### config.mk
export PLATFORM = ihp-sg13g2
export DESIGN_NAME = pytxarqbufctrl
export DESIGN_NICKNAME = d
export VERILOG_FILES = /design/src/rtl/pytxarqbufctrl.sv
export SDC_FILE = /design/constraint.sdc
export NUM_CORES = 1
export LEC_CHECK = 0
export ABC_CLOCK_PERIOD_IN_PS = 1200
export BUFFER_PORTS_ARGS = -buffer_cell sg13g2_buf_2
export CAP_MARGIN = 20
export CORE_MARGIN = 30
export CORE_UTILIZATION = 48
export CTS_BUF_LIST = sg13g2_buf_8
export DETAILED_ROUTE_END_ITERATION = 8
export PLACE_DENSITY = 0.79
export SLEW_MARGIN = 30
export SYNTH_ARGS = -nofsm -noshare
export SYNTH_HDL_FRONTEND = slang
export SYNTH_SLANG_ARGS = --single-unit
### constraint.sdc
create_clock -name clk_6M -period 1.2 [get_ports clk_6M]
set_input_delay 0.06 -clock clk_6M [delete_from_list [all_inputs] [get_ports clk_6M]]
set_output_delay 0.06 -clock clk_6M [all_outputs]
set_load 0.02 [all_outputs]
### src/rtl/pytxarqbufctrl.sv
// TX payload buffer controller: per-LT ping-pong half, SEQN and ARQ state, packet-start
// decision (new / retransmit / NULL) and serialisation of payload bits from the buffer RAM.
module pytxarqbufctrl #(
    parameter int  NLT = 7,
    parameter int  AW  = 8,
    parameter int  DW  = 32,
    localparam int BW  = $clog2(DW)
) (
    input  logic               clk_6M,
    input  logic               rstz,
    input  logic [2:0]         ms_lt_addr,
    input  logic               tx_packet_st_p,
    input  logic               rx_hdr_p,
    input  logic               dec_hecgood,
    input  logic               dec_arqn,
    input  logic               dec_flow,
    input  logic [2:0]         regi_lt,
    input  logic               regi_datready_p,
    input  logic               regi_flush_p,
    input  logic               py_datperiod,
    input  logic [AW+BW-1:0]   pybitcount,
    input  logic [DW-1:0]      buf_rd_data,
    output logic [AW+3:0]      buf_rd_addr,
    output logic               lnctrl_txpybitin,
    output logic               tx_seqn,
    output logic               sendnewpy,
    output logic               tx_retx,
    output logic               tx_null,
    output logic               newpy_int,
    output logic [2:0]         newpy_lt,
    output logic               regi_ovf,
    output logic [NLT-1:0]     regi_txs1a,
    output logic [NLT-1:0]     regi_txpending,
    output logic [NLT-1:0]     regi_flowstop
);

    logic [NLT-1:0] seqn, busy;
    logic [NLT-1:0] s1a_d, seqn_d, busy_d, pend_d, flow_d;

    // View of the LT addressed by the current slot and by the MCU command.
    logic ms_ok, cur_s1a, cur_seqn, cur_busy, cur_pend, cur_flow;
    logic regi_ok, regi_pend;

    logic swap, retx, ack, ovf;
    logic [BW-1:0] idx_q;
    logic          dp_q;

    // NOTE: every signal written in an always_comb gets a default first, so no latch is inferred.
    always_comb begin
        ms_ok     = 1'b0;
        cur_s1a   = 1'b0;
        cur_seqn  = 1'b0;
        cur_busy  = 1'b0;
        cur_pend  = 1'b0;
        cur_flow  = 1'b0;
        regi_ok   = 1'b0;
        regi_pend = 1'b0;
        for (int i = 0; i < NLT; i++) begin
            if (ms_lt_addr == 3'(i + 1)) begin
                ms_ok    = 1'b1;
                cur_s1a  = regi_txs1a[i];
                cur_seqn = seqn[i];
                cur_busy = busy[i];
                cur_pend = regi_txpending[i];
                cur_flow = regi_flowstop[i];
            end
            if (regi_lt == 3'(i + 1)) begin
                regi_ok   = 1'b1;
                regi_pend = regi_txpending[i];
            end
        end
    end

    assign swap = tx_packet_st_p && ms_ok && !cur_flow && !cur_busy && cur_pend;
    assign retx = tx_packet_st_p && ms_ok && !cur_flow && cur_busy;

    // A busy LT cannot swap in the same cycle, so an ack never collides with a swap.
    assign ack = rx_hdr_p && dec_hecgood && dec_arqn && ms_ok && cur_busy &&
                 !(regi_flush_p && regi_lt == ms_lt_addr);

    // A datready that lands on the pending payload being consumed this cycle is not an overflow.
    assign ovf = regi_datready_p && regi_ok && regi_pend && !regi_flush_p &&
                 !(swap && regi_lt == ms_lt_addr);

    always_comb begin
        s1a_d  = regi_txs1a;
        seqn_d = seqn;
        busy_d = busy;
        pend_d = regi_txpending;
        flow_d = regi_flowstop;
        for (int i = 0; i < NLT; i++) begin
            if (ms_lt_addr == 3'(i + 1)) begin
                if (swap) begin
                    s1a_d[i]  = !regi_txs1a[i];
                    seqn_d[i] = !seqn[i];
                    pend_d[i] = 1'b0;
                    busy_d[i] = 1'b1;
                end
                if (rx_hdr_p && dec_hecgood) begin
                    flow_d[i] = !dec_flow;
                    if (dec_arqn && busy[i])
                        busy_d[i] = 1'b0;
                end
            end
            if (regi_lt == 3'(i + 1)) begin
                if (regi_datready_p)
                    pend_d[i] = 1'b1;
                if (regi_flush_p) begin
                    busy_d[i] = 1'b0;
                    pend_d[i] = 1'b0;
                    flow_d[i] = 1'b0;
                end
            end
        end
    end

    // NOTE: sequential state uses non-blocking assignments so all registers update from pre-edge values.
    always_ff @(posedge clk_6M or negedge rstz) begin
        if (!rstz) begin
            regi_txs1a     <= '0;
            seqn           <= '0;
            busy           <= '0;
            regi_txpending <= '0;
            regi_flowstop  <= '0;
            sendnewpy      <= 1'b0;
            tx_retx        <= 1'b0;
            tx_null        <= 1'b0;
            newpy_int      <= 1'b0;
            newpy_lt       <= 3'd0;
            regi_ovf       <= 1'b0;
            idx_q          <= '0;
            dp_q           <= 1'b0;
        end else begin
            regi_txs1a     <= s1a_d;
            seqn           <= seqn_d;
            busy           <= busy_d;
            regi_txpending <= pend_d;
            regi_flowstop  <= flow_d;
            sendnewpy      <= swap;
            tx_retx        <= retx;
            tx_null        <= tx_packet_st_p && !swap && !retx;
            newpy_int      <= ack;
            if (ack)
                newpy_lt <= ms_lt_addr;
            regi_ovf       <= ovf;
            idx_q          <= pybitcount[BW-1:0];
            dp_q           <= py_datperiod;
        end
    end

    assign tx_seqn          = cur_seqn;
    assign buf_rd_addr      = {ms_lt_addr, cur_s1a, pybitcount[AW+BW-1:BW]};
    assign lnctrl_txpybitin = dp_q & buf_rd_data[idx_q];

endmodule

Word level (Yosys, flattened, before mapping). Index checks and enable logic that the tools add are counted.

Flip-flop bits (word level): 49. Input bits: 61. Logic and storage cells: 259.

Magnitude comparators: 1. Equality and inequality tests: 15. Muxes and demuxes: 163. Bitwise logic cells: 1. Reduce and logical (&&, ||, !) cells: 54.

Operators by type and width (number): $mux W1 (162); $logic_and A1 B1 Y1 (25); $eq A3 B3 Y1 const B (8); $logic_not A1 Y1 (22); $reduce_and A2 Y1 (7); $eq A3 B2 Y1 const B (4); $eq A3 B1 Y1 const B (2); $lt A5 B6 Y1 const B (1); $bmux W1 S5 (1); $eq A3 B3 Y1 (1); $and A1 B1 Y1 (1).

Longest topological paths before layout. Gate-level depths: netlist of the first run.

Word-level depth: 18. Gate-level depth with buffers: 8. Gate-level depth less buffers: 5.

Worst setup path before layout of the first run. No wires, ideal clock.

Kind: reg2out. Start: reg idx_q[2]. End: out lnctrl_txpybitin. Arrival: 1140 ps. Required time: 1140 ps. Setup slack: 0 ps. Cell stages (with the launch flop): 6. Path buffers: 1. Cells stage by stage: dfrbpq_1 -> buf_1 -> mux4_1 -> mux4_1 -> mux2_1 -> and2_1.

Cells in the longest elaborated chain, start to end: 3.

Ends and longest elaborated chain: from (decl) (line 45) `logic [BW-1:0] idx_q;`; from (signal assigned) (line 146) `idx_q <= pybitcount[BW-1:0];`; $bmux W1 S5 (line 153) `assign lnctrl_txpybitin = dp_q & buf_rd_data[idx_q];`; $mux W1 (implied by the code) (line 153); $and A1 B1 Y1 (line 153); to (decl) (line 24) `output logic lnctrl_txpybitin,`.

Every way passes these cells. The select of a mux whose other input is x is not followed.

Worst setup path after layout of the first run. Ends and elaborated chain as after synthesis.

==> results of run 1 <==
==> metrics by stage <==
stage          cell area, um2  worst slack (ps)  hold slack, ps  total power [mW]  cells
5_1_grt                  6660              -119            41.4              5.34    426
3_3_place_gp             6210             -5.11             120              4.06    399
2_1_floorplan            5140             0.219            92.2              3.59    280
3_5_place_dp             6210             -57.1             120              4.10    399
6_report                 6660             -30.5            59.6              5.12    426
4_1_cts                  6570             -43.3            43.2              5.13    421
==> area by class of cell <==
type | instances | area, um2 | share of cell area, %
Sequential cell | 49 | 2410 | 36.1
Multi-Input combinational cell | 192 | 2450 | 36.8
Timing Repair Buffer | 158 | 1500 | 22.4
Clock inverter | 7 | 38.1 | 0.572
Clock buffer | 9 | 212 | 3.19
Inverter | 11 | 61.7 | 0.926
==> synth_stat cells (9+ instances only) <==
library cell and number:
nand2_1 16, xnor2_1 14, nor2_1 12, nand3_1 9, nor2b_1 13, inv_1 10, dfrbpq_1 49, mux4_1 13
mux2_1 16, o21ai_1 22, a21oi_1 15, buf_1 23
==> how the worst max path moves through the flow <==
stage / start / endpoint / slack [ps]
finish: idx_q[2] / lnctrl_txpybitin / -30
global route: idx_q[2] / lnctrl_txpybitin / -120
CTS: idx_q[2] / lnctrl_txpybitin / -40
detailed placement: ms_lt_addr[2] / seqn[1] / -60
global placement: ms_lt_addr[2] / regi_txs1a[1] / -5
floorplan: idx_q[2] / lnctrl_txpybitin / 0.2
==> kinds of logic after synthesis <==
family | Yosys count | synth area share [%]
AOI/OAI and AO/OA | 50 | 9.73
DFF | 49 | 46.7
muxes | 29 | 15.3
and+or+nand+nor | 96 | 17.2
xor gates and xnor gates | 17 | 4.80
buffers and inverters | 39 | 6.32
==> critical path: stages, from the launching register on <==
cell and delay, ps:
dfrbpq_1 190, buf_8 100, mux4_1 240, mux4_1 180, mux2_1 110, and2_1 90
buf_8 80
==> registers in the layout (all words and copies together), names as in the netlist <==
| register | cells |
|---|---|
| busy | 7 |
| dp_q | 1 |
| idx_q | 5 |
| newpy_int | 1 |
| newpy_lt | 3 |
| regi_flowstop | 7 |
| regi_ovf | 1 |
| regi_txpending | 7 |
| regi_txs1a | 7 |
| sendnewpy | 1 |
| seqn | 7 |
| tx_null | 1 |
| tx_retx | 1 |
==> layer usage <==
metal	wire length, um	vias up	share of wire (%)	global-route usage (%)
Metal1	-	1339	-	-
Metal2	7770	1290	57	19.0
Metal3	5220	103	38	9.50
Metal4	670	0	4.9	0.255
Metal5	0	-	0	0
==> timing repair <==
action                                  in CTS  in global routing
hold buffers                                 6                  0
endpoints found under the setup margin       1                 23
setup buffers                                0                  5
resized for setup                            1                 14
endpoints found under the hold margin        6                  0
pin swaps                                    1                  7
==> report_power, final <==
| group | switching, mW | internal [mW] | total (mW) |
|---|---|---|---|
| Combinational | 0.566 | 0.576 | 1.14 |
| Clock | 0.433 | 0.570 | 1.00 |
| Sequential | 0.205 | 2.77 | 2.97 |
==> metrics.log, run 1 <==
INFO  metric outcome = finished, violations left
INFO  metric violations = negative setup slack
INFO  metric routed_antenna_nets = 0
INFO  metric clock-sinks = 49
INFO  metric pwr_per_cell_area = around 770 nW/um2
INFO  metric rr_endpoint = seqn[1]
INFO  metric via_count = 2,732
INFO  metric ctsRootBufferMaster = buf_8
INFO  metric r2r_cells = 7
INFO  metric hp-start = tx_packet_st_p
INFO  metric netlist_instances = 280
INFO  metric min_period = approximately 1200 ps
INFO  metric tritoncts.num_buffers = 9
INFO  metric fp.dieW = around 160 um
INFO  metric tritoncts = done
INFO  metric cts.path.max_buffers = 2
INFO  metric maxSlewHeadroom = a little under 90%
INFO  metric timing.hold.worst_path_depth = 3
INFO  metric cp-start-kind = flip-flop
INFO  metric remaining_drc_errors = 0
INFO  metric dr.first_iter.drc_count = 202
INFO  metric io-pin-count = 104
INFO  metric worst_skew_pair.late_latency = 180 ps
INFO  metric h-tree-depth = 3
INFO  metric period_share = 103%
INFO  metric synthesis.area_per_instance = around 18 um2
INFO  metric grt_antenna_before_repair = 0
INFO  metric floorplan_core_area = approximately 11,000 um2
INFO  metric cp-end-kind = output pin
INFO  metric drt_wl_cell = roughly 32 um
INFO  metric grt_max_degree = 9
INFO  metric reg2reg_slack = roughly 20 ps
INFO  metric wire_length_of_the_first_global_routing_pass = just over 20,000 um
INFO  metric synth_warnings = 1
INFO  metric synth-seq-area-share = roughly 47%
INFO  metric final_layout_size_suffix_gt1_share = 30.0%
INFO  metric grt_remaining_overflow = 0
INFO  metric finalMaxSlewViolations = 0
INFO  metric min-delay-path-class = input port to flip-flop
INFO  metric cts.reportedPaths.clkPinSlew = 30 ps
INFO  metric final.setup.tns = -30.5 ps
INFO  metric tap_cells = 0
INFO  metric std_cell_rows = 27
INFO  metric req_time_crit_path = about 1100 ps
INFO  metric area_growth = 29.6%
INFO  metric worst_clock_skew = ~5.3 ps
INFO  metric first_global_vias = around 2.8k
INFO  metric power.ir.vdd_worst = 7.70 mV
INFO  metric max_clock_freq = approximately 810 MHz
INFO  metric drt-vias-per-instance = roughly 6.4
INFO  metric crit_type = flip-flop to output pin
INFO  metric max_fanout_violation_count = 0
INFO  metric floorplan.initialDensity = 48.8%
INFO  metric n_fill_cell = between 500 and 600
INFO  metric dieArea = about 27,000 um2
INFO  metric antenna_cells_inserted = 0
INFO  metric synthDistinctLibCells = 30
INFO  metric worstPathMaxFanout = 8
INFO  metric wl = 13,700 um
INFO  metric finalHoldViolCount = 0
INFO  metric grt_setup_unrepaired = yes
INFO  metric setup_viol = 1
INFO  metric yosysTopAreaCellShare = 46.7%
INFO  metric cp.arrival = between 1000 and 1500 ps
INFO  metric post_synth_instance_area = 5140 um2
INFO  metric postSynthRegisterBits = around 50
INFO  metric whs_endpoint = tx_null
INFO  metric place.port_buffers = between 80 and 90
INFO  metric layout_common_cells = buf_2 (97), dfrbpq_1 (46), buf_1 (45)
INFO  metric fp.dieH = approximately 160 um
INFO  metric final_critical_path_setup_slack = -30.5 ps
INFO  metric worstMarginPinSlew = 278 ps
INFO  metric synth.net_count = 341
INFO  metric detailedRoute.firstPassIterationCount = 4
INFO  metric utilization = between 60 and 70%
INFO  metric r2r-start = busy[6]
INFO  metric mostFrequentLayoutCell = buf_2
INFO  metric synthDominantAreaCellType = dfrbpq_1
INFO  metric synth-main-ff-cell = dfrbpq_1
INFO  metric globalRouteTotalUtil = between 6 and 7%
INFO  metric dp.final_hpwl = 11,300 um
INFO  metric drv_cap = 0
INFO  metric gp_congestion = a little under 0.5
INFO  metric final_nets = ~480
INFO  metric synth.area.top_cells = dfrbpq_1 (47%), mux4_1 (9.6%), mux2_1 (5.6%), xnor2_1 (4.0%), o21ai_1 (3.9%)
INFO  metric leakagePower = slightly below 300 nW
Note: power is estimated with default switching activity, not from simulation.
==> run 2: changes to the inputs <==
--- a/config.mk
+++ b/config.mk
@@ -5,14 +5,15 @@
 export SDC_FILE = /design/constraint.sdc
 export NUM_CORES = 1
 export LEC_CHECK = 0
-export ABC_CLOCK_PERIOD_IN_PS = 1200
+export ABC_CLOCK_PERIOD_IN_PS = 1550
 export BUFFER_PORTS_ARGS = -buffer_cell sg13g2_buf_2
 export CAP_MARGIN = 20
 export CORE_MARGIN = 30
-export CORE_UTILIZATION = 48
+export CORE_UTILIZATION = 55
 export CTS_BUF_LIST = sg13g2_buf_8
 export DETAILED_ROUTE_END_ITERATION = 8
-export PLACE_DENSITY = 0.79
+export HOLD_SLACK_MARGIN = 0.12
+export PLACE_DENSITY = 0.86
 export SLEW_MARGIN = 30
 export SYNTH_ARGS = -nofsm -noshare
 export SYNTH_HDL_FRONTEND = slang
==> constraint.sdc (replaced) <==
create_clock -name clk_6M -period 1.55 [get_ports clk_6M]
set_input_delay 0.0775 -clock clk_6M [delete_from_list [all_inputs] [get_ports clk_6M]]
set_output_delay 0.0775 -clock clk_6M [all_outputs]
set_load 0.02 [all_outputs]
==> metrics.log, run 2 (same netlist as run 1, synthesis figures left out) <==
INFO  metric outcome = completed
INFO  metric cts_setup_buffers = 0
INFO  metric tap_cells = 0
INFO  metric place.port_buffers = between 80 and 90
INFO  metric stdcell_count = between 300 and 400
INFO  metric fp.dieW = 157 um
INFO  metric leakagePower = 217 nW
INFO  metric critical_path.startpoint = ms_lt_addr[2]
INFO  metric period_share = 90.0%
INFO  metric utilization = between 60% and 70%
INFO  metric dieArea = between 20,000 and 25,000 um2
INFO  metric clock-sinks = between 40 and 50
INFO  metric maxSlewHeadroom = between 80% and 90%
INFO  metric kind_of_cell_adding_the_most_delay_to_the_critical_path = simple AND/OR/NAND/NOR gates
INFO  metric grt_setup_unrepaired = no
INFO  metric cp-start-kind = input port
INFO  metric io-pin-count = 104
INFO  metric setup_viol = 0
INFO  metric drv_cap = 0
INFO  metric cp-end-kind = flip-flop
INFO  metric r2r_cells = 4
INFO  metric pwr_per_cell_area = 618 nW/um2
INFO  metric finalMaxSlewViolations = 0
INFO  metric net-switching-power = between 0.9 and 1 mW
INFO  metric routed_antenna_nets = 0
INFO  metric floorplan.initialDensity = between 50% and 60%
INFO  metric holdWs = around 140 ps
INFO  metric gp_congestion = 0.568
INFO  metric tritoncts.num_buffers = 9
INFO  metric req_time_crit_path = between 1500 and 2000 ps
INFO  metric dp.final_hpwl = around 11,000 um
INFO  metric pwr-share-seq = 59.4%
INFO  metric tritoncts = done
INFO  metric area_growth = 22.7%
INFO  metric cpMostUsedCell = buf_2
INFO  metric min_period = between 1000 and 1500 ps
INFO  metric power.switching_fraction = a little under a quarter
INFO  metric crit_type = input port to flip-flop
INFO  metric antenna_cells_inserted = 0
INFO  metric via_count = between 2k and 3k
INFO  metric remaining_drc_errors = 0
INFO  metric rr_endpoint = seqn[4]
INFO  metric grt_max_degree = 9
INFO  metric r2r-start = regi_flowstop[0]
INFO  metric reg2reg_slack = between 150 and 200 ps
INFO  metric grt_antenna_before_repair = 0
INFO  metric worst_clock_skew = approximately 3.9 ps
INFO  metric n_fill_cell = slightly above 400
INFO  metric timing.critical_path.cells = buf_2 > buf_2 > inv_2 > and3_1 > a221oi_1 > nand4_1 > xnor2_1
INFO  metric std_cell_rows = 25
INFO  metric ctsRootBufferMaster = buf_8
INFO  metric dr.first_iter.drc_count = 160
INFO  metric detailedRoute.firstPassIterationCount = 5
INFO  metric worstPathMaxFanout = 8
INFO  metric cpPeakStageDelay = ~380 ps
INFO  metric mostFrequentLayoutCell = buf_2
INFO  metric wl = between 10,000 and 15,000 um
INFO  metric first_global_vias = between 2k and 3k
INFO  metric cp.buffers_inverters = 3
INFO  metric final_nets = 452
INFO  metric worst_skew_pair.late_latency = approximately 180 ps
INFO  metric final.setup.tns = 0 ps
INFO  metric p_clk_share = approximately a fifth
INFO  metric drt-vias-per-instance = 6.62
INFO  metric wire_length_of_the_first_global_routing_pass = ~19,000 um
INFO  metric max_clock_freq = ~720 MHz
INFO  metric grt_remaining_overflow = 0
INFO  metric final_layout_size_suffix_gt1_share = around a quarter
INFO  metric globalRouteTotalUtil = under 10%
INFO  metric cts.reportedPaths.clkPinSlew = about 30 ps
INFO  metric min-delay-path-class = input port to asynchronous set/reset pin
INFO  metric h-tree-depth = 3
INFO  metric cp.arrival = around 1400 ps
INFO  metric internal_power = between 2 and 3 mW
INFO  metric fp.dieH = between 150 and 200 um
INFO  metric power.ir.vdd_worst = roughly 5.4 mV
INFO  metric drt_wl_cell = approximately 33 um
INFO  metric crit_slowest_cell = a221oi_1
INFO  metric finalHoldViolCount = 0
INFO  metric layout_common_cells = buf_2 (92), dfrbpq_1 (48), buf_1 (27)
INFO  metric worstMarginPinSlew = between 400 and 500 ps
INFO  metric place.detailed.instances = 371
INFO  metric pwr-share-comb = 20.8%
INFO  metric floorplan_core_area = around 9100 um2
INFO  metric cts.path.max_buffers = 2
INFO  metric max_fanout_violation_count = 0
==> run 2: cell count changes in the layout (fill, tap and decap cells not counted), sizes merged <==
cell         before  now
buf             161  128
dlygate4sd3       6    9
==> run 2: how the worst max path moves through the flow <==
stage / to / slack, ps / cells past startpoint
after floorplan: lnctrl_txpybitin / 330 / 5
after global placement: regi_txs1a[3] / 90 / 7
after detailed placement: seqn[4] / 2 / 7
after CTS: lnctrl_txpybitin / 40 / 5
after global routing: seqn[4] / 60 / 7
final: seqn[4] / 150 / 7
==> run 2: repair_timing <==
item / CTS / global route
hold buffers: 9 / 0
resized for setup: 0 / 1
endpoints found under the hold margin: 10 / 0
endpoints found under the setup margin: 0 / 1
==> run 2: per-stage QoR <==
stage          setup WS, ps  power (mW)  cell area, um2
2_1_floorplan           333        2.78            5140
3_3_place_gp           92.9        3.10            5910
3_5_place_dp           1.51        3.13            5910
4_1_cts                37.4        3.92            6310
5_1_grt                58.4        4.05            6310
6_report                154        3.90            6310
==> run 2: layout make-up <==
type / instances / area (um2) / area share (%)
repair buffers: 128 / 1180 / 18.7
clock buffers: 9 / 212 / 3.36
flip-flops and latches: 49 / 2400 / 38.1
multi-input cells: 192 / 2420 / 38.3
clock inverters: 7 / 38.1 / 0.604
inverters: 11 / 61.7 / 0.978
==> run 2: power groups by stage <==
stage          sequential [mW]  combinational [mW]  clock [mW]
2_1_floorplan             2.38               0.400           0
3_3_place_gp              2.32               0.780           0
3_5_place_dp              2.33               0.800           0
4_1_cts                   2.32               0.819       0.785
5_1_grt                   2.34               0.880       0.830
6_report                  2.32               0.809       0.772
==> run 2: per-layer routing <==
layer / vias to the layer above / wire length, um / GRT usage, % / share of wire (%)
Metal5: - / 16 / 0 / 0.12
Metal4: 4 / 756 / 0.410 / 5.7
Metal3: 133 / 5270 / 10.2 / 40
Metal2: 1202 / 7120 / 19.4 / 54
Metal1: 1281 / - / - / -
==> run 3: changes to the inputs <==
--- a/config.mk
+++ b/config.mk
@@ -5,15 +5,15 @@
 export SDC_FILE = /design/constraint.sdc
 export NUM_CORES = 1
 export LEC_CHECK = 0
-export ABC_CLOCK_PERIOD_IN_PS = 1550
+export ABC_CLOCK_PERIOD_IN_PS = 1300
 export BUFFER_PORTS_ARGS = -buffer_cell sg13g2_buf_2
 export CAP_MARGIN = 20
 export CORE_MARGIN = 30
-export CORE_UTILIZATION = 55
+export CORE_UTILIZATION = 53
 export CTS_BUF_LIST = sg13g2_buf_8
 export DETAILED_ROUTE_END_ITERATION = 8
 export HOLD_SLACK_MARGIN = 0.12
-export PLACE_DENSITY = 0.86
+export PLACE_DENSITY = 0.83
 export SLEW_MARGIN = 30
 export SYNTH_ARGS = -nofsm -noshare
 export SYNTH_HDL_FRONTEND = slang
==> constraint.sdc (replaced) <==
create_clock -name clk_6M -period 1.3 [get_ports clk_6M]
set_input_delay 0.065 -clock clk_6M [delete_from_list [all_inputs] [get_ports clk_6M]]
set_output_delay 0.065 -clock clk_6M [all_outputs]
set_load 0.02 [all_outputs]
==> metrics.log, run 3 (same netlist as run 1, synthesis figures left out) <==
INFO  metric routed_antenna_nets = 0
INFO  metric via_count = 2,636
INFO  metric fp.dieH = about 160 um
INFO  metric req_time_crit_path = 1240 ps
INFO  metric timing.hold.worst_path_depth = 0
INFO  metric drv_cap = 0
INFO  metric r2r-start = busy[6]
INFO  metric timing.critical_path.cells = buf_8 > mux4_1 > mux4_1 > mux2_1 > and2_1 > buf_8
INFO  metric cts.path.max_buffers = 2
INFO  metric finalHoldViolCount = 0
INFO  metric highest_routing_layer_actually_used = Metal5
INFO  metric dp.final_hpwl = about 11,000 um
INFO  metric hp-start = pybitcount[7]
INFO  metric kind_of_cell_adding_the_most_delay_to_the_critical_path = multiplexers
INFO  metric power.ir.vdd_worst = about 6.4 mV
INFO  metric globalRouteTotalUtil = just over 7%
INFO  metric grt_remaining_overflow = 0
INFO  metric p_clk_share = around a fifth
INFO  metric crit_type = flip-flop to output pin
INFO  metric gp_congestion = 0.575
INFO  metric wire_length_of_the_first_global_routing_pass = between 20,000 and 25,000 um
INFO  metric pwr_per_cell_area = about 720 nW/um2
INFO  metric rr_endpoint = busy[2]
INFO  metric dr.first_iter.drc_count = about 180
INFO  metric internal_power = between 3 and 4 mW
INFO  metric utilization = between 60% and 70%
INFO  metric maxSlewHeadroom = 89.2%
INFO  metric pwr-share-comb = between 20% and 30%
INFO  metric drt-vias-per-instance = roughly 6.5
INFO  metric whs_endpoint = buf_rd_addr[2]
INFO  metric remaining_drc_errors = 0
INFO  metric leakagePower = approximately 220 nW
INFO  metric detailedRoute.firstPassIterationCount = 4
INFO  metric holdWs = approximately 130 ps
INFO  metric cpPeakStageDelay = roughly 240 ps
INFO  metric floorplan_core_area = just over 9000 um2
INFO  metric dp_worst_setup_slack = -19.4 ps
INFO  metric layout_common_cells = buf_2 (93), dfrbpq_1 (49), buf_1 (33)
INFO  metric area_growth = 25.6%
INFO  metric mostFrequentLayoutCell = buf_2
INFO  metric worstPathMaxFanout = 8
INFO  metric cp.arrival = 1230 ps
INFO  metric detailroute.wirelength.metal4 = roughly 620 um
INFO  metric final_critical_path_setup_slack = between 0.3 and 0.4 ps
INFO  metric first_global_vias = between 2k and 3k
INFO  metric period_share = between 90% and 100%
INFO  metric pwr-share-seq = between 50% and 60%
INFO  metric wl = around 13,000 um
INFO  metric tap_cells = 0
INFO  metric worstMarginPinSlew = 271 ps
INFO  metric final_layout_size_suffix_gt1_share = 26.5%
INFO  metric cp-start-kind = flip-flop
INFO  metric worst_clock_skew = about 4.4 ps
INFO  metric design_power_total = around 4.7 mW
INFO  metric io-pin-count = between 100 and 150
INFO  metric wl_metal3 = around 5400 um
INFO  metric std_cell_rows = 25
INFO  metric grt_max_degree = 9
INFO  metric setup_viol = 0
INFO  metric power.switching_fraction = a little under a quarter
INFO  metric cp.buffers_inverters = 2
INFO  metric final_nets = 464
INFO  metric h-tree-depth = 3
INFO  metric clock-sinks = 49
INFO  metric worst_skew_pair.late_latency = approximately 180 ps
INFO  metric ctsRootBufferMaster = buf_8
INFO  metric reg2reg_slack = roughly 60 ps
INFO  metric min_period = between 1000 and 1500 ps
INFO  metric grt_setup_unrepaired = yes
INFO  metric outcome = completed
INFO  metric grt_antenna_before_repair = 0
INFO  metric r2r_cells = 5
INFO  metric tritoncts = done
INFO  metric cts.reportedPaths.clkPinSlew = about 30 ps
INFO  metric dieArea = between 20,000 and 30,000 um2
INFO  metric min-delay-path-class = input port to output pin
INFO  metric final.setup.tns = 0 ps
INFO  metric cp-end-kind = output pin
INFO  metric floorplan.initialDensity = approximately 56%
INFO  metric tritoncts.num_buffers = 9
INFO  metric crit_slowest_cell = mux4_1
INFO  metric fp.dieW = roughly 160 um
INFO  metric max_fanout_violation_count = 0
INFO  metric place.port_buffers = 87
INFO  metric finalMaxSlewViolations = 0
INFO  metric drt_wl_cell = between 30 and 40 um
INFO  metric wirelength_metal2 = 7420 um
INFO  metric net-switching-power = between 1 and 1.5 mW
INFO  metric max_clock_freq = a little under 800 MHz
INFO  metric antenna_cells_inserted = 0
-- run 3: changes by cell type in the layout (fill, tap and decap cells not counted) --
cell,previous run,this run
dfrbpq_1,48,49
buf_1,27,33
dfrbpq_2,1,0
buf_2,92,93
buf_4,0,2
buf_8,9,12
-- run 3: cell type report --
cell class                 instances  area [um2]
multi-input combinational        192        2420
clock inverter                     7        38.1
timing repair buffer             140        1330
sequential                        49        2400
fill                             437        2790
clock buffer                       9         212
inverter                          11        61.7
-- run 3: per-layer routing --
layer | vias to the layer above | global-route usage (%)
Metal5 | - | 0
Metal4 | 2 | 0.349
Metal3 | 104 | 10.4
Metal2 | 1226 | 18.6
Metal1 | 1304 | -
-- run 3: power by group through the flow --
stage / logic (mW) / registers [mW] / clock network, mW
6_report: 0.999 / 2.76 / 0.903
5_1_grt: 1.08 / 2.79 / 0.976
4_1_cts: 1.01 / 2.76 / 0.922
3_5_place_dp: 0.983 / 2.78 / 0
3_3_place_gp: 0.949 / 2.77 / 0
2_1_floorplan: 0.477 / 2.83 / 0
-- run 3: worst max path at each step --
stage / startpoint / endpoint / slack, ps / depth (start not counted)
after floorplan: idx_q[2] / lnctrl_txpybitin / 100 / 5
after global routing: idx_q[2] / lnctrl_txpybitin / -50 / 6
after global placement: ms_lt_addr[2] / regi_txs1a[1] / 60 / 8
final: idx_q[2] / lnctrl_txpybitin / 0.3 / 6
after detailed placement: ms_lt_addr[2] / regi_txpending[6] / -20 / 9
after CTS: idx_q[2] / lnctrl_txpybitin / 2 / 6
-- run 3: through the flow --
step                      cells  cell area (um2)
after global placement      382             6020
final                       408             6460
after floorplan             280             5140
after detailed placement    382             6020
after CTS                   407             6430
after global routing        408             6460
-- run 3: what timing repair did --
item,in CTS,in global routing
endpoints found under the hold margin,13,0
hold buffers,9,0
gates resized for setup,1,1
setup buffers,0,1
pin swaps,0,2
endpoints found under the setup margin,1,2
